[src/rtl/text_writer_pkg.sv]
// rtl/text_writer_pkg.sv - shared widths, attribute layout, control codes and cursor opcodes
//
// Purpose: common definitions imported by text_writer, text_cursor and text_writer_if.
// Cell word layout (VALUE_W bits): {attr_t, 8-bit character index}.
// Ports: none (package).
package text_writer_pkg;

    localparam int COL_W   = 7;   // column index width, covers up to 128 columns
    localparam int ROW_W   = 5;   // row index width, covers up to 32 rows
    localparam int COLOR_W = 4;
    localparam int SIZE_W  = 2;
    localparam int PART_W  = 2;

    typedef struct packed {
        logic [COLOR_W-1:0] fg;
        logic [COLOR_W-1:0] bg;
        logic [SIZE_W-1:0]  size;
        logic [PART_W-1:0]  part;
        logic               blink;
        logic               underline;
    } attr_t;

    localparam int ATTR_W  = $bits(attr_t);
    localparam int VALUE_W = ATTR_W + 8;

    localparam attr_t ATTR_RESET = '{
        fg:        {COLOR_W{1'b1}},
        bg:        '0,
        size:      '0,
        part:      '0,
        blink:     1'b0,
        underline: 1'b0
    };

    localparam logic [7:0] CTRL_BS  = 8'h08;
    localparam logic [7:0] CTRL_LF  = 8'h0A;
    localparam logic [7:0] CTRL_FF  = 8'h0C;
    localparam logic [7:0] CTRL_CR  = 8'h0D;
    localparam logic [7:0] CTRL_ESC = 8'h1B;

    localparam logic [7:0] ESC_CMD_FG   = 8'h46; // 'F'
    localparam logic [7:0] ESC_CMD_BG   = 8'h42; // 'B'
    localparam logic [7:0] ESC_CMD_ATTR = 8'h41; // 'A'
    localparam logic [7:0] ESC_CMD_X    = 8'h58; // 'X'
    localparam logic [7:0] ESC_CMD_Y    = 8'h59; // 'Y'

    typedef enum logic [2:0] {
        CUR_NONE,
        CUR_ADVANCE,
        CUR_CR,
        CUR_LF,
        CUR_BS,
        CUR_HOME,
        CUR_LOAD_X,
        CUR_LOAD_Y
    } cur_op_e;

    // DEL (0x7F) is treated like a control byte and dropped.
    function automatic logic is_printable(input logic [7:0] b);
        return (b >= 8'h20) && (b != 8'h7F);
    endfunction

endpackage

[src/rtl/text_writer_if.sv]
// rtl/text_writer_if.sv - byte input handshake plus video_memory write port bundle
//
// Purpose: groups the byte stream (in_data/in_valid/in_ready), status (busy, cursor)
// and the cell write port (write, xtextwrite, ytextwrite, value).
// Modports: master = byte source / memory side, slave = text_writer.
interface text_writer_if;
    import text_writer_pkg::*;

    logic [7:0]         in_data;
    logic               in_valid;
    logic               in_ready;
    logic               busy;
    logic [COL_W-1:0]   cursor_x;
    logic [ROW_W-1:0]   cursor_y;
    logic               write;
    logic [COL_W-1:0]   xtextwrite;
    logic [ROW_W-1:0]   ytextwrite;
    logic [VALUE_W-1:0] value;

    modport master (
        output in_data, in_valid,
        input  in_ready, busy, cursor_x, cursor_y,
        input  write, xtextwrite, ytextwrite, value
    );

    modport slave (
        input  in_data, in_valid,
        output in_ready, busy, cursor_x, cursor_y,
        output write, xtextwrite, ytextwrite, value
    );

endinterface

[src/rtl/text_writer_cursor.sv]
// rtl/text_writer_cursor.sv - text_cursor: x/y cursor register with advance, CR, LF, BS, home and clamped loads
//
// Purpose: holds the cursor position and applies one operation per cycle.
// Macro TEXT_WRITER_AUTOWRAP_EN: when defined, advancing past the last column
// wraps to column 0 of the next row; otherwise the cursor sticks at the last column.
// Ports: clk, rst_n (async active-low), op_i (cur_op_e), arg_i (load argument),
//        x_o/y_o (cursor position).
module text_cursor
    import text_writer_pkg::*;
#(
    parameter int COLS = 80,
    parameter int ROWS = 25
) (
    input  logic             clk,
    input  logic             rst_n,
    input  cur_op_e          op_i,
    input  logic [7:0]       arg_i,
    output logic [COL_W-1:0] x_o,
    output logic [ROW_W-1:0] y_o
);

    localparam logic [COL_W-1:0] X_MAX = COL_W'(COLS - 1);
    localparam logic [ROW_W-1:0] Y_MAX = ROW_W'(ROWS - 1);

    logic [COL_W-1:0] x_q, x_d;
    logic [ROW_W-1:0] y_q, y_d;
    logic [ROW_W-1:0] y_next;

    // No scrolling: the row index simply wraps.
    assign y_next = (y_q == Y_MAX) ? '0 : y_q + 1'b1;

    always_comb begin
        x_d = x_q;
        y_d = y_q;
        case (op_i)
            CUR_ADVANCE: begin
`ifdef TEXT_WRITER_AUTOWRAP_EN
                if (x_q == X_MAX) begin
                    x_d = '0;
                    y_d = y_next;
                end else begin
                    x_d = x_q + 1'b1;
                end
`else
                if (x_q != X_MAX) begin
                    x_d = x_q + 1'b1;
                end
`endif
            end
            CUR_CR:     x_d = '0;
            CUR_LF:     y_d = y_next;
            CUR_BS:     if (x_q != '0) x_d = x_q - 1'b1;
            CUR_HOME: begin
                x_d = '0;
                y_d = '0;
            end
            CUR_LOAD_X: x_d = (arg_i > 8'(COLS - 1)) ? X_MAX : arg_i[COL_W-1:0];
            CUR_LOAD_Y: y_d = (arg_i > 8'(ROWS - 1)) ? Y_MAX : arg_i[ROW_W-1:0];
            default: ;
        endcase
    end

    always_ff @(posedge clk or negedge rst_n) begin
        if (!rst_n) begin
            x_q <= '0;
            y_q <= '0;
        end else begin
            x_q <= x_d;
            y_q <= y_d;
        end
    end

    assign x_o = x_q;
    assign y_o = y_q;

endmodule

[src/rtl/text_writer.sv]
// rtl/text_writer.sv - byte stream to video_memory cell writer with cursor, attributes and clear
//
// Purpose: accepts bytes over a valid/ready handshake, prints printable bytes at the
// cursor, handles CR/LF/BS/FF and two-byte ESC sequences (F, B, A, X, Y).
// Macro TEXT_WRITER_AUTOWRAP_EN (consumed by text_cursor) selects cursor autowrap.
// Ports: clk, reset (async active-low), bus (text_writer_if.slave: in_data, in_valid,
//        in_ready, busy, cursor_x, cursor_y, write, xtextwrite, ytextwrite, value).
module text_writer
    import text_writer_pkg::*;
#(
    parameter int         COLS       = 80,
    parameter int         ROWS       = 25,
    parameter logic [7:0] BLANK_CHAR = 8'h20
) (
    input  logic         clk,
    input  logic         reset,
    text_writer_if.slave bus
);

    localparam logic [COL_W-1:0] X_MAX = COL_W'(COLS - 1);
    localparam logic [ROW_W-1:0] Y_MAX = ROW_W'(ROWS - 1);

    typedef enum logic [2:0] {
        S_IDLE,
        S_ESC_CMD,
        S_ESC_ARG,
        S_STROBE,
        S_RELEASE,
        S_CLR_SETUP,
        S_CLR_STROBE
    } state_e;

    state_e             state_q, state_d;
    logic [7:0]         esc_cmd_q, esc_cmd_d;
    attr_t              attr_q, attr_d;
    logic               write_q, write_d;
    logic [COL_W-1:0]   xw_q, xw_d;
    logic [ROW_W-1:0]   yw_q, yw_d;
    logic [VALUE_W-1:0] value_q, value_d;

    logic               ready;
    logic               accept;
    cur_op_e            cur_op;
    logic [COL_W-1:0]   cur_x;
    logic [ROW_W-1:0]   cur_y;

    assign ready  = (state_q == S_IDLE) || (state_q == S_ESC_CMD) || (state_q == S_ESC_ARG);
    assign accept = bus.in_valid && ready;

    text_cursor #(
        .COLS (COLS),
        .ROWS (ROWS)
    ) u_cursor (
        .clk   (clk),
        .rst_n (reset),
        .op_i  (cur_op),
        .arg_i (bus.in_data),
        .x_o   (cur_x),
        .y_o   (cur_y)
    );

    // The write address registers double as the clear-sweep counters; the
    // cell value is fixed at FF time so attributes cannot change mid-sweep.
    always_comb begin
        state_d   = state_q;
        esc_cmd_d = esc_cmd_q;
        attr_d    = attr_q;
        write_d   = write_q;
        xw_d      = xw_q;
        yw_d      = yw_q;
        value_d   = value_q;
        cur_op    = CUR_NONE;

        case (state_q)
            S_IDLE: begin
                if (accept) begin
                    if (is_printable(bus.in_data)) begin
                        xw_d    = cur_x;
                        yw_d    = cur_y;
                        value_d = {attr_q, bus.in_data};
                        state_d = S_STROBE;
                    end else begin
                        case (bus.in_data)
                            CTRL_CR:  cur_op = CUR_CR;
                            CTRL_LF:  cur_op = CUR_LF;
                            CTRL_BS:  cur_op = CUR_BS;
                            CTRL_FF: begin
                                xw_d    = '0;
                                yw_d    = '0;
                                value_d = {attr_q, BLANK_CHAR};
                                state_d = S_CLR_SETUP;
                            end
                            CTRL_ESC: state_d = S_ESC_CMD;
                            default: ;
                        endcase
                    end
                end
            end
            S_ESC_CMD: begin
                if (accept) begin
                    esc_cmd_d = bus.in_data;
                    state_d   = S_ESC_ARG;
                end
            end
            S_ESC_ARG: begin
                if (accept) begin
                    state_d = S_IDLE;
                    case (esc_cmd_q)
                        ESC_CMD_FG: attr_d.fg = bus.in_data[COLOR_W-1:0];
                        ESC_CMD_BG: attr_d.bg = bus.in_data[COLOR_W-1:0];
                        ESC_CMD_ATTR: begin
                            attr_d.blink     = bus.in_data[0];
                            attr_d.underline = bus.in_data[1];
                            attr_d.size      = bus.in_data[2 +: SIZE_W];
                            attr_d.part      = bus.in_data[4 +: PART_W];
                        end
                        ESC_CMD_X:  cur_op = CUR_LOAD_X;
                        ESC_CMD_Y:  cur_op = CUR_LOAD_Y;
                        default: ;
                    endcase
                end
            end
            // Address/value were loaded on the accepting edge, so write rises
            // one cycle after the address settles and falls one cycle later.
            S_STROBE: begin
                write_d = 1'b1;
                cur_op  = CUR_ADVANCE;
                state_d = S_RELEASE;
            end
            S_RELEASE: begin
                write_d = 1'b0;
                state_d = S_IDLE;
            end
            S_CLR_SETUP: begin
                write_d = 1'b1;
                state_d = S_CLR_STROBE;
            end
            S_CLR_STROBE: begin
                write_d = 1'b0;
                if (xw_q == X_MAX) begin
                    if (yw_q == Y_MAX) begin
                        cur_op  = CUR_HOME;
                        state_d = S_IDLE;
                    end else begin
                        xw_d    = '0;
                        yw_d    = yw_q + 1'b1;
                        state_d = S_CLR_SETUP;
                    end
                end else begin
                    xw_d    = xw_q + 1'b1;
                    state_d = S_CLR_SETUP;
                end
            end
            default: state_d = S_IDLE;
        endcase
    end

    always_ff @(posedge clk or negedge reset) begin
        if (!reset) begin
            state_q   <= S_IDLE;
            esc_cmd_q <= '0;
            attr_q    <= ATTR_RESET;
            write_q   <= 1'b0;
            xw_q      <= '0;
            yw_q      <= '0;
            value_q   <= '0;
        end else begin
            state_q   <= state_d;
            esc_cmd_q <= esc_cmd_d;
            attr_q    <= attr_d;
            write_q   <= write_d;
            xw_q      <= xw_d;
            yw_q      <= yw_d;
            value_q   <= value_d;
        end
    end

    assign bus.in_ready   = ready;
    assign bus.busy       = !ready;
    assign bus.cursor_x   = cur_x;
    assign bus.cursor_y   = cur_y;
    assign bus.write      = write_q;
    assign bus.xtextwrite = xw_q;
    assign bus.ytextwrite = yw_q;
    assign bus.value      = value_q;

endmodule
[src/flat_wrapper.sv]
// flat-port wrapper written by rule: the top's interface ports become plain ports
module text_writer_flat import text_writer_pkg::*;
#(
    parameter int         COLS       = 80,
    parameter int         ROWS       = 25,
    parameter logic [7:0] BLANK_CHAR = 8'h20
)
  (clk, reset, bus_in_data, bus_in_valid, bus_in_ready, bus_busy, bus_cursor_x, bus_cursor_y, bus_write, bus_xtextwrite, bus_ytextwrite, bus_value);
  text_writer_if bus_i ();
  input  logic clk;
  input  logic reset;
  input wire logic [$bits(bus_i.in_data)-1:0] bus_in_data;
  input wire logic [$bits(bus_i.in_valid)-1:0] bus_in_valid;
  output wire logic [$bits(bus_i.in_ready)-1:0] bus_in_ready;
  output wire logic [$bits(bus_i.busy)-1:0] bus_busy;
  output wire logic [$bits(bus_i.cursor_x)-1:0] bus_cursor_x;
  output wire logic [$bits(bus_i.cursor_y)-1:0] bus_cursor_y;
  output wire logic [$bits(bus_i.write)-1:0] bus_write;
  output wire logic [$bits(bus_i.xtextwrite)-1:0] bus_xtextwrite;
  output wire logic [$bits(bus_i.ytextwrite)-1:0] bus_ytextwrite;
  output wire logic [$bits(bus_i.value)-1:0] bus_value;
  assign bus_i.in_data = bus_in_data;
  assign bus_i.in_valid = bus_in_valid;
  assign bus_in_ready = bus_i.in_ready;
  assign bus_busy = bus_i.busy;
  assign bus_cursor_x = bus_i.cursor_x;
  assign bus_cursor_y = bus_i.cursor_y;
  assign bus_write = bus_i.write;
  assign bus_xtextwrite = bus_i.xtextwrite;
  assign bus_ytextwrite = bus_i.ytextwrite;
  assign bus_value = bus_i.value;
  text_writer #(.COLS(COLS), .ROWS(ROWS), .BLANK_CHAR(BLANK_CHAR)) u_core (.clk(clk), .reset(reset), .bus(bus_i));
endmodule
[config.mk]
export PLATFORM = asap7
export DESIGN_NAME = text_writer_flat
export DESIGN_NICKNAME = d
export VERILOG_FILES = /design/src/rtl/text_writer_pkg.sv /design/src/rtl/text_writer_if.sv /design/src/rtl/text_writer_cursor.sv /design/src/rtl/text_writer.sv /design/src/flat_wrapper.sv
export SDC_FILE = /design/constraint.sdc
export NUM_CORES = 1
export LEC_CHECK = 0
export BUFFER_PORTS_ARGS = -buffer_cell BUFx2_ASAP7_75t_R
export CAP_MARGIN = 20
export CORE_MARGIN = 1.2
export CORE_UTILIZATION = 53
export CORNER = BC
export CTS_CLUSTER_DIAMETER = 10
export DETAILED_ROUTE_END_ITERATION = 7
export PLACE_DENSITY = 0.89
export SETUP_SLACK_MARGIN = 10.0
export SLEW_MARGIN = 15
export SYNTH_ARGS = -nofsm -noshare
export SYNTH_HDL_FRONTEND = slang
export SYNTH_SLANG_ARGS = --single-unit
[constraint.sdc]
# times in ps, capacitances in fF
create_clock -name clk -period 240 [get_ports clk]
set_clock_uncertainty 5 [all_clocks]
set_input_delay 48 -clock clk [delete_from_list [all_inputs] [get_ports clk]]
set_output_delay 48 -clock clk [all_outputs]
set_load 5 [all_outputs]
== Yosys cells after proc, flatten, opt, wreduce, memory -nomap -nowiden ==
Cells that the tools add are included.
Widths: inputs -> output; s select.
Storage, ports and cells
  register bits: 72
  latch bits: 0
  memory bits (writable): 0
  memory bits (read-only): 0
  input bits: 11
  output and inout bits: 49
  logic and storage cells: 122
  memories: 0
Cells by class
  $add $sub $neg: 5
  multiply operators: 0
  divide/modulo/power cells: 0
  magnitude comparators: 3
  equality and inequality tests: 38
  shift operators: 0
  mux-type cells: 38
  bitwise gates (word level): 0
  reduce and logical (&&, ||, !) cells: 24
Operators with widths (count)
  $mux 7: 8
  $mux 22: 2
  $eq 8x7->1 const B: 5
  $mux 5: 7
  $mux 3: 11
  $eq 8x4->1 const B: 4
  $pmux 7 s4: 1
  $eq 3x3->1 const B: 7
  $pmux 3 s6: 1
  $pmux 5 s3: 1
  $reduce_and 3->1: 5
  $add 7x1->7 const B: 2
  $pmux 7 s2: 1
  $eq 3x2->1 const B: 4
  $pmux 3 s2: 2
  $pmux 3 s4: 1
  $add 5x1->5 const B: 2
  $eq 5x5->1 const B: 2
  $pmux 5 s2: 1
  $pmux 3 s3: 1
  $eq 8x5->1 const B: 1
  $ge 8x6->1 const B: 1
  $gt 8x5->1 const B: 1
  $gt 8x7->1 const B: 1
  other kinds (22): 36

== Depth between registers and ports, before layout ==
Gate-level depths: netlist of the first run.
  depth in word-level cells: 10
  mapped depth: 10
  mapped depth without buffers: 10

== Modules after synthesis ==
A second synthesis of the first run with hierarchy kept.
Unflattened totals
  cell total of the unflattened synthesis: 481
  area, all modules: 64.939 sq um
Modules (own cells, without submodules)
  text_writer: instances 1, cells each 342, area each 47.589 sq um, sequential area each 22.745 sq um
  text_cursor: instances 1, cells each 139, area each 17.350 sq um, sequential area each 4.549 sq um

== Worst setup path before layout of the first run ==
No wires, ideal clock.
  path type: register to register
  from: register u_core.state_q[1]
  to: register u_core.u_cursor.x_q[4] (netlist: u_core.u_cursor.x_o[4])
  library setup time: 14.7 ps
  arrival: 243.7 ps
  required time: 220.3 ps
  setup slack: -23.5 ps
  cell stages (with the launch flop): 11
  buffers on the path: 0
  clock period less this slack: 263.5 ps
  cell sequence: DFFASRHQNx1 NOR2x1 AND2x4 INVx1 FAx1 INVx1 AND5x1 AO21x1 XNOR2x2 OAI22x1 OA22x2
Between the ends
  cells in the longest elaborated chain, start to end: 10
  elaborated cells between the ends (all ways): 22
  those cells by class: eq/ne: 11; mux: 4; reduce/logical: 7
RTL lines
  start: declaration: line text_writer.sv:33  | state_e state_q, state_d;
  start signal: assignment: line text_writer.sv:168  | state_q <= state_d;
  $eq 3x1->1 / $logic_not 3->1 (equally long branches): line text_writer.sv:47, text_writer.sv:74
  $logic_or 1x1->1 (2 in a row): line text_writer.sv:47  | assign ready = (state_q == S_IDLE) || (state_q == S_ESC_CMD) || (state_q == S_ESC_ARG);
  $logic_and 1x1->1: line text_writer.sv:48  | assign accept = bus.in_valid && ready;
  $mux 3, on equally long branches: line text_writer.sv:106, text_writer.sv:76
  $pmux 3 s4 (*): line text_writer.sv:74  | case (state_q)
  $eq 3x3->1 / $eq 3x2->1 (equally long branches): line text_writer_cursor.sv:35  | case (op_i)
  $reduce_or 2->1 (no source line)
  $reduce_bool 4->1 (no source line)
  $reduce_and 3->1 (no source line)
  end signal: assignment: line text_writer_cursor.sv:65  | x_q <= '0;
  end signal: assignment: line text_writer_cursor.sv:68  | x_q <= x_d;
  end: declaration: line text_writer_cursor.sv:25  | logic [COL_W-1:0] x_q, x_d;
Every way passes the cells marked *; elsewhere a longest branch is shown, timed or not.
A chain may end at the register's enable or synchronous reset.

== Final worst setup path of the first run ==
  from: register u_core.state_q[1]
  to: register u_core.u_cursor.y_q[4] (netlist: u_core.u_cursor.y_o[4])
Between the ends
  cells in the longest elaborated chain, start to end: 8
  elaborated cells between the ends (all ways): 16
  those cells by class: eq/ne: 7; mux: 4; reduce/logical: 5
RTL lines
  $eq 3x1->1 / $logic_not 3->1 (equally long branches): line text_writer.sv:47, text_writer.sv:74
  $logic_or 1x1->1 (2 in a row): line text_writer.sv:47
  $logic_and 1x1->1: line text_writer.sv:48
  $mux 3, on equally long branches: line text_writer.sv:106, text_writer.sv:76
  $pmux 3 s4 (*): line text_writer.sv:74
  $eq 3x3->1 / $eq 3x2->1 (equally long branches): line text_writer_cursor.sv:35
  $pmux 5 s3 / $reduce_bool 3->1 (equally long branches)
  end signal: assignment: line text_writer_cursor.sv:69  | y_q <= y_d;
  end: declaration: line text_writer_cursor.sv:26  | logic [ROW_W-1:0] y_q, y_d;
Marked as above.

==> impl_metrics.ini, run 1 <==
[status]
status = finished, violations left
failed_checks = negative setup slack

[synth]
synth_top_area_cell = DFFASRHQNx1
synthCells = 485
ys_async_sr_fraction_pct = 100.0
synthTopCellsByArea = DFFASRHQNx1, OA21x2, NAND2x1
synth_cell_types = 38
ys_warn_count = 1
syn_avg_cell_area_um2 = 0.1336
synth.cell_area_um2 = 64.78
ys_seq_elements = 72
yosysSeqAreaShare_pct = 42.13
synth_ff_type = DFFASRHQNx1
synth_top_area_share_pct = 42.13

[sta]
fin_ws_ps = -5.547
fin_crit_sh_pct = 102.3
drv_slew = 0
max_freq_mhz = 4073
rsz0062_at_grt = yes
slew_headroom_pct = 67.39
fin_crit_ps = 245.5
hold_viol = 0
final-setup-viol-count = 9
worst_pin_slew_ps = 104.4

[detailed_routing]
num_vias = 5618
drt_wl_total_um = 1550
drt_first_pass_iters = 4
via_per_inst = 7.334
route.m4.wl_um = 228
drcViolationCount = 0
m3WireLength_um = 775
wl_per_cell_um = 2.023
drt_iter0_markers = 178
ant_nets = 0
drt-m2-wl_um = 503

[grt]
grt-ovfl-total = 0
grt_pass1_wl_um = 2503
grt_max_degree = 27
grt_usage_pct = 10.62
grt_pass1_vias = 5123

[power_and_ir_drop]
p_switching_uw = 1158
power_frac_clock_pct = 12.7
peakVddDrop_uv = 15830
power.density_nw_per_um2 = 33020
p_leak_uw = 0.04659
swShare_pct = 42.41
p_int_uw = 1573
p_seq_share_pct = 28.0
power_uw = 2731
p_comb_share_pct = 59.4

[cts]
cts_buffers = 9
clock_sinks = 72
clk_pin_slew_ps = 18
postCtsHoldBufs = 0
cts.path.max_buffers = 2
htree_levels = 3
cts_root_buffer = BUFx4
clk_latency_ps = 48
cts_tree = built

[setup_path]
required_ps = 279
max_stage_delay_ps = 45
arrival_ps = 285
cp_top_family = compound AO/OA/AOI/OAI gates
start_kind = flop
end_kind = flop
critPathSlowestCell = DFFASRHQNx1
cp_max_fo = 6
crit_cells = 8
crit_buf_inv = 2
criticalPathCategory = reg2reg
cp_common_cell = OR5x1
worstRegToRegCells = 8
critical_path.cell_chain = BUFx3 -> OA21x2 -> INVx4 -> OR5x1 -> OR5x1 -> AO32x2 -> AO32x1 -> AO22x2

[floorplan]
fp-row-count = 40
initial_core_util_pct = 54.72
dieHeight_um = 13.46
die_x_um = 13.46
dieArea_um2 = 181.0
core_region_area_um2 = 118.4
ios = 60

[placement]
numPortBuffers = 59
dp_hpwl_um = 1201
pre_cts_ws_ps = -3.138
place_area_um2 = 79.61
gp_congestion = 0.6568

[hold_path]
hold_class = in2async

[finish]
syn_to_final_growth_pct = 27.71
drive_gt1_share_pct = 35.13
final_cell_area_um2 = 82.73
antenna_cells = 0
fin_nets = 693

[job]
maxCapViolations = 0
-- timing repair --
item | 4_1_cts | 5_1_grt
pin swaps | 22 | 5
resized for setup | 11 | 2
setup buffers | 5 | 3
setup endpoints to repair | 27 | 33
gates cloned | 1 | 0
-- through the flow --
| step | utilization [%] | cells | TNS (ps) | hold WS, ps |
|---|---|---|---|---|
| after floorplan | - | 556 | -117.8 | 17.21 |
| after global placement | 67.24 | 741 | -0.2032 | 35.49 |
| after detailed placement | 67.24 | 741 | -9.147 | 36.07 |
| after CTS | 69.63 | 763 | -9.922 | 5.933 |
| after global routing | 69.88 | 766 | -68.98 | 5.431 |
| final | 69.88 | 766 | -17.48 | 6.633 |
-- layer usage --
layer	global-route usage (%)	vias to the layer above	part of all wire, %
M2	23.76	3025	32
M7	0	-	0
M6	0	0	0
M5	2.850	0	2.8
M3	21.83	517	50
M4	3.473	51	15
M1	-	2025	-
-- power groups by stage --
stage	Sequential [uW]	Combinational, uW	Clock (uW)
floorplan	778	1130	0
global placement	772	1540	0
detailed placement	774	1560	0
CTS	763	1610	347
global route	772	1680	360
finish	764	1620	346
-- area by class of cell --
class                           instances  area [um2]
Fill cell                             537       35.66
Multi-Input combinational cell        307       32.32
Sequential cell                        72       27.29
Timing Repair Buffer                  142       12.28
Inverter                               77       3.455
Tie cell                               72       3.149
Tap cell                               80       2.333
Clock buffer                           13       1.633
Clock inverter                          3      0.2624
-- sequential cells by signal, indices dropped and copies added, names as in the netlist --
register and cells:
u_core.bus.ytextwrite 5, u_core.esc_cmd_q 8, u_core.attr_q 14, u_core.bus.xtextwrite 7, u_core.u_cursor.y_o 5, u_core.u_cursor.x_o 7
u_core.bus.write 1, u_core.state_q 3, u_core.bus.value 22
-- synth_stat cells, types with 3 or more instances --
cell         instances
AO32x1              23
OR5x1                9
INVx1               76
OR3x1               21
AOI211x1             3
AO21x1              36
OR4x1               12
XNOR2x2              4
NAND2x1             40
NOR2x1              25
OR2x2                6
NOR3x1               3
DFFASRHQNx1         72
AND2x2               7
OA21x2              35
OA211x2              7
AO22x2               5
AND4x1              13
OAI21x1              4
AOI21x1             10
AND3x1              16
AO22x1               8
AND5x1               4
BUFx2               26
AOI22x1              3
-- placed cells by master, fill, tap and decap left out, types with 19 or more instances in the layout --
cell type,synthesis,routed
OA21x2,35,35
DFFASRHQNx1,72,72
BUFx2,26,59
NAND2x1,40,39
BUFx3,2,72
NOR2x1,25,24
AO21x1,36,36
OR3x1,21,19
TIEHIx1,1,72
INVx1,76,75
AO32x1,23,22
-- logic make-up (layout without fill, tap and decap cells) --
logic type | after synthesis | in the layout | share of synthesized area (%)
DFF | 72 | 72 | 42.13
buffers and inverters | 105 | 235 | 8.463
AOI/OAI and AO/OA | 142 | 142 | 24.53
xor gates and xnor gates | 5 | 5 | 1.238
and+or+nand+nor | 159 | 159 | 23.25
other | 1 | 72 | 0.06752
adders and majority gates | 1 | 1 | 0.3151
-- final timing paths --
path | start | end | slack (ps)
setup / recovery | u_core.state_q[1]$_DFFE_PN0P_ | u_core.u_cursor.y_o[4]$_DFFE_PN0P_ | -6
hold / removal | reset | u_core.bus.value[21]$_DFFE_PN0P_ | 7
setup reg to reg | u_core.state_q[1]$_DFFE_PN0P_ | u_core.u_cursor.y_o[4]$_DFFE_PN0P_ | -6
hold reg to reg | u_core.bus.write$_DFFE_PN0P_ | u_core.bus.write$_DFFE_PN0P_ | 36
max in group asynchronous | reset | u_core.attr_q[7]$_DFFE_PN0P_ | 157
min in group clk | bus_in_data[7] | u_core.bus.value[7]$_DFFE_PN0P_ | 25
(Power assumes the default switching activity.)
==> run 2: changes to the inputs <==
- CAP_MARGIN: 20 -> unset
- CORE_MARGIN: 1.2 -> unset
- CORE_UTILIZATION: 53 -> 59
- PLACE_DENSITY: 0.89 -> 0.93
- clock period: 240 -> 230 ps (I/O delays scaled with it)
==> run 2 against run 1 <==
Compared with the run above:
- the run still ends with negative setup slack unresolved
- critical path depth is 3 higher
- power is 11% higher
- fmax is 4.0% lower
- via count is 9.2% higher
- register-to-register slack worse by 20 ps
- worst hold slack better by 5.4 ps
- non-clock buffer count is 34 higher
- clock power is 15% lower
- die area is 14% lower
- cell area is 4.9% higher
- highest routed layer unchanged
==> impl_metrics.ini, run 2 (synthesized netlist as in run 1, its figures left out) <==
[job]
maxCapViolations = 0

[setup_path]
required_ps = 263
cp_top_family = compound AO/OA/AOI/OAI gates
arrival_ps = 289
cp_max_fo = 3
start_kind = flop
critical_path.cell_chain = BUFx3 -> NOR2x2 -> AND2x4 -> INVx4 -> FAx1 -> INVx1 -> AND4x1 -> NAND2x1 -> OA211x2 -> AOI21x1 -> OA31x2
crit_buf_inv = 3
timing.rr.start = u_core.state_q[0]$_DFFE_PN0P_
max_stage_delay_ps = 51
criticalPathCategory = reg2reg
critPathSlowestCell = DFFASRHQNx1
end_kind = flop
critPathLaunch = u_core.state_q[0]$_DFFE_PN0P_

[sta]
fin_crit_ps = 255.7
fin_ws_ps = -25.65
rsz0062_at_grt = yes
worst_pin_slew_ps = 107.6
hold_ws_ps = 12.00
final-setup-viol-count = 24
drv_slew = 0
max_freq_mhz = 3912
slew_headroom_pct = 66.37
hold_viol = 0
fin_crit_sh_pct = 111.2

[floorplan]
core_region_area_um2 = 106.9
die_x_um = 12.48
initial_core_util_pct = 60.58
fp-row-count = 38
dieArea_um2 = 155.7
ios = 60
dieHeight_um = 12.48

[status]
status = finished, violations left
failed_checks = negative setup slack

[detailed_routing]
num_vias = 6135
wl_per_cell_um = 2.304
via_per_inst = 7.707
drt_wl_total_um = 1834
drcViolationCount = 0
drt_iter0_markers = 158
ant_nets = 0
drt_first_pass_iters = 4

[placement]
gp_congestion = 0.6144
numPortBuffers = 59
dp_hpwl_um = 1215

[cts]
clk_pin_slew_ps = 36
cts_root_buffer = BUFx2
clk_latency_ps = 53
cts_buffers = 9
htree_levels = 3
clock_sinks = 72
cts_tree = built
cts.path.max_buffers = 2

[finish]
drive_gt1_share_pct = 40.69
final_cell_mix = BUFx3, DFFASRHQNx1, TIEHIx1
layout_commonest_cell = BUFx3
largest_reg_flops = 22
syn_to_final_growth_pct = 34.01
fin_nets = 727
antenna_cells = 0

[grt]
grt_max_degree = 46
grt_pass1_vias = 5385
grt_usage_pct = 14.02
grt_pass1_wl_um = 2738
grt-ovfl-total = 0

[power_and_ir_drop]
peakVddDrop_uv = 13640
power.density_nw_per_um2 = 34830
p_leak_uw = 0.05134
power_uw = 3024

[hold_path]
hold_class = in2async
==> run 2: changes by cell type in the layout (fill, tap and decap cells not counted), moves of 7 or more <==
cell     change
NAND2x1      -7
BUFx4        -9
BUFx3       +27
BUFx2        +8
NAND2x2      +7
==> run 2: worst reg2reg max path: cells and delay by family (launching register included) <==
kind / cells / stage delay, ps
compound gates: 3 / 62
simple gates: 4 / 63
fa+ha+maj: 1 / 16
flops: 1 / 51
buf+inv: 3 / 45
==> run 2: per-stage QoR <==
step / utilization [%] / cells / worst slack, ps / cell area, um2 / TNS, ps
floorplan: - / 556 / -24.47 / 68.77 / -319.0
global placement: 75.47 / 750 / -13.05 / 80.70 / -96.37
detailed placement: 75.47 / 750 / -16.68 / 80.70 / -169.3
CTS: 78.99 / 780 / -13.77 / 84.46 / -145.5
global route: 81.18 / 796 / -30.19 / 86.81 / -376.6
finish: 81.18 / 796 / -25.65 / 86.81 / -277.3
==> run 2: cell type report <==
| cell class | count | area (um2) |
|---|---|---|
| Tie cell | 72 | 3.149 |
| Tap cell | 76 | 2.216 |
| Timing Repair Buffer | 176 | 15.75 |
| Multi-Input combinational cell | 307 | 33.02 |
| Clock buffer | 9 | 0.6561 |
| Clock inverter | 7 | 1.152 |
| Sequential cell | 72 | 27.29 |
| Fill cell | 388 | 20.12 |
| Inverter | 77 | 3.572 |
==> run 2: routing by layer <==
| layer | part of all wire [%] | up-vias | GRT usage [%] | wire [um] |
|---|---|---|---|---|
| M7 | 0 | - | 0 | 0 |
| M6 | 0 | 0 | 0 | 0 |
| M5 | 5.4 | 0 | 4.737 | 99 |
| M4 | 17 | 123 | 5.026 | 313 |
| M3 | 50 | 731 | 28.65 | 925 |
| M2 | 27 | 3188 | 30.42 | 496 |
| M1 | - | 2093 | - | - |
==> run 2: final timing paths <==
| check | end | slack, ps | depth (start not counted) |
|---|---|---|---|
| max reg2reg | u_core.u_cursor.x_o[6]$_DFFE_PN0P_ | -26 | 11 |
| min | u_core.bus.value[8]$_DFFE_PN0P_ | 12 | 3 |
| min reg2reg | u_core.bus.xtextwrite[4]$_DFFE_PN0P_ | 37 | 1 |
| min in group clk | u_core.esc_cmd_q[0]$_DFFE_PN0P_ | 19 | 3 |
| max | u_core.u_cursor.x_o[6]$_DFFE_PN0P_ | -26 | 11 |
| max in group asynchronous | u_core.u_cursor.x_o[1]$_DFFE_PN0P_ | 142 | 4 |
==> run 2: where the power goes <==
part | switching, uW | internal (uW) | total (uW)
logic | 1010 | 921 | 1930
clock network | 213 | 81.2 | 294
registers | 118 | 680 | 798
==> run 2: repair_timing <==
item,4_1_cts,5_1_grt
pin swaps,30,19
setup buffers,13,15
hold endpoints to repair,11,1
endpoints found under the setup margin,37,62
gates cloned,0,1
hold buffers,1,1
resized for setup,19,32
==> run 3: changes to the inputs <==
- BUFFER_PORTS_ARGS: -buffer_cell BUFx2_ASAP7_75t_R -> -buffer_cell BUFx4_ASAP7_75t_R
- CAP_MARGIN: unset -> 20
- SKIP_CTS_REPAIR_TIMING: unset -> 1
==> run 3 against run 2 <==
Compared with the run above:
- the run still ends with negative setup slack unresolved
- sequential share of layout area up 0.15 points
- clock power up 2%
- cell area down 0.49%
- global-route usage down 1.4 points
- die area unchanged
- non-clock buffer count down 12
- critical path depth down 3
- worst hold slack worse by 5.9 ps
- critical endpoint unchanged
- largest power group unchanged
- highest routed layer unchanged
==> impl_metrics.ini, run 3 (synthesized netlist as in run 1, its figures left out) <==
[sta]
hold_viol = 0
hold_ws_ps = 6.107
fin_crit_sh_pct = 108.6
max_freq_mhz = 4002
final-setup-viol-count = 15
fin_crit_ps = 249.9
slew_headroom_pct = 62.72
worst_pin_slew_ps = 119.3
fin_ws_ps = -19.88
tns_ps = -203.6
rsz0062_at_grt = yes
drv_slew = 0

[finish]
largest_reg_flops = 22
final_cell_mix = BUFx3, DFFASRHQNx1, TIEHIx1
ff_latch_area_um2 = 27.29
multiInputGateArea_um2 = 32.69
drive_gt1_share_pct = 38.22
syn_to_final_growth_pct = 33.36
nFillCells = 406
antenna_cells = 0
fin_nets = 716
layout_commonest_cell = BUFx3

[power_and_ir_drop]
power.density_nw_per_um2 = 34340
power_uw = 2967
swShare_pct = 43.04
p_comb_share_pct = 63.1
peakVddDrop_uv = 14310
p_switching_uw = 1277
p_int_uw = 1690
power_frac_clock_pct = 10.1
p_leak_uw = 0.05130
p_seq_share_pct = 26.8

[setup_path]
cp_max_fo = 8
required_ps = 262
arrival_ps = 282
max_stage_delay_ps = 58
cp_common_cell = BUFx3
critPathSlowestCell = DFFASRHQNx1
end_kind = flop
critical_path.cell_chain = BUFx3 -> NAND2x2 -> BUFx3 -> OR4x1 -> OR3x1 -> OA211x2 -> NOR2x2 -> OA31x2
start_kind = flop
criticalPathCategory = reg2reg

[floorplan]
dieArea_um2 = 155.7
initial_core_util_pct = 60.58
core_region_area_um2 = 106.9
ios = 60
fp-row-count = 38
dieHeight_um = 12.48
die_x_um = 12.48

[detailed_routing]
ant_nets = 0
via_per_inst = 7.555
drt_wl_total_um = 1717
drt_iter0_markers = 169
wl_per_cell_um = 2.187
drcViolationCount = 0
drt_first_pass_iters = 4
num_vias = 5931

[cts]
clock_sinks = 72
clk_pin_slew_ps = 31
cts_buffers = 9
cts.path.max_buffers = 2
clk_latency_ps = 49
htree_levels = 3
cts_root_buffer = BUFx2
cts_tree = built

[job]
maxCapViolations = 0

[placement]
numPortBuffers = 59
dp_hpwl_um = 1221
gp_congestion = 0.6473

[grt]
grt-ovfl-total = 0
grt_usage_pct = 12.60
grt_max_degree = 60
grt_pass1_wl_um = 2500
grt_pass1_vias = 5214

[status]
failed_checks = negative setup slack
status = finished, violations left

[hold_path]
hold_class = in2async
==> run 3: final timing paths <==
check	endpoint	cells past startpoint	start	slack, ps
min in group clk	u_core.esc_cmd_q[0]$_DFFE_PN0P_	2	bus_in_data[0]	13
min	u_core.esc_cmd_q[7]$_DFFE_PN0P_	1	reset	6
max	u_core.u_cursor.x_o[6]$_DFFE_PN0P_	8	u_core.state_q[0]$_DFFE_PN0P_	-20
min reg2reg	u_core.bus.write$_DFFE_PN0P_	1	u_core.bus.write$_DFFE_PN0P_	37
max reg2reg	u_core.u_cursor.x_o[6]$_DFFE_PN0P_	8	u_core.state_q[0]$_DFFE_PN0P_	-20
max in group asynchronous	u_core.bus.value[19]$_DFFE_PN0P_	2	reset	141
==> run 3: per-stage QoR <==
stage | area, um2 | util, % | setup WS, ps | cells
after detailed placement | 82.54 | 77.19 | -13.87 | 754
after global placement | 82.54 | 77.19 | -11.07 | 754
after floorplan | 68.77 | - | -24.47 | 556
final | 86.39 | 80.79 | -19.88 | 785
after global routing | 86.39 | 80.79 | -24.85 | 785
after CTS | 84.23 | 78.77 | -20.04 | 770
==> run 3: metal layers <==
| layer | up-vias | GRT usage, % | share of wire [%] | wire length (um) |
|---|---|---|---|---|
| M7 | - | 0 | 0 | 0 |
| M1 | 2074 | - | - | - |
| M4 | 116 | 3.325 | 15 | 254 |
| M6 | 0 | 0 | 0 | 0 |
| M3 | 637 | 26.23 | 51 | 882 |
| M5 | 0 | 4.006 | 5.8 | 100 |
| M2 | 3104 | 28.13 | 28 | 480 |
==> run 3: worst max-delay path, delay by kind of cell (launching register included) <==
family / cells / cell delay, ps
AND/OR/NAND/NOR: 4 / 74
AO/OA/AOI/OAI: 2 / 63
flip-flops: 1 / 58
buffers and inverters: 2 / 36
==> run 3: layout make-up <==
class	count	area share, %
multi-input cells	308	37.84
flip-flops and latches	72	31.59
tie cells	72	3.646
clock inverters	6	0.9283
well taps	76	2.565
clock buffers	10	1.030
inverters	77	4.101
repair buffers	164	18.30
==> run 3: power by group through the flow <==
| stage | clock network, uW | registers [uW] | logic (uW) |
|---|---|---|---|
| after global placement | 0 | 806 | 1710 |
| after CTS | 299 | 797 | 1740 |
| after global routing | 313 | 803 | 1920 |
| after floorplan | 0 | 813 | 1190 |
| final | 301 | 795 | 1870 |
| after detailed placement | 0 | 811 | 1740 |
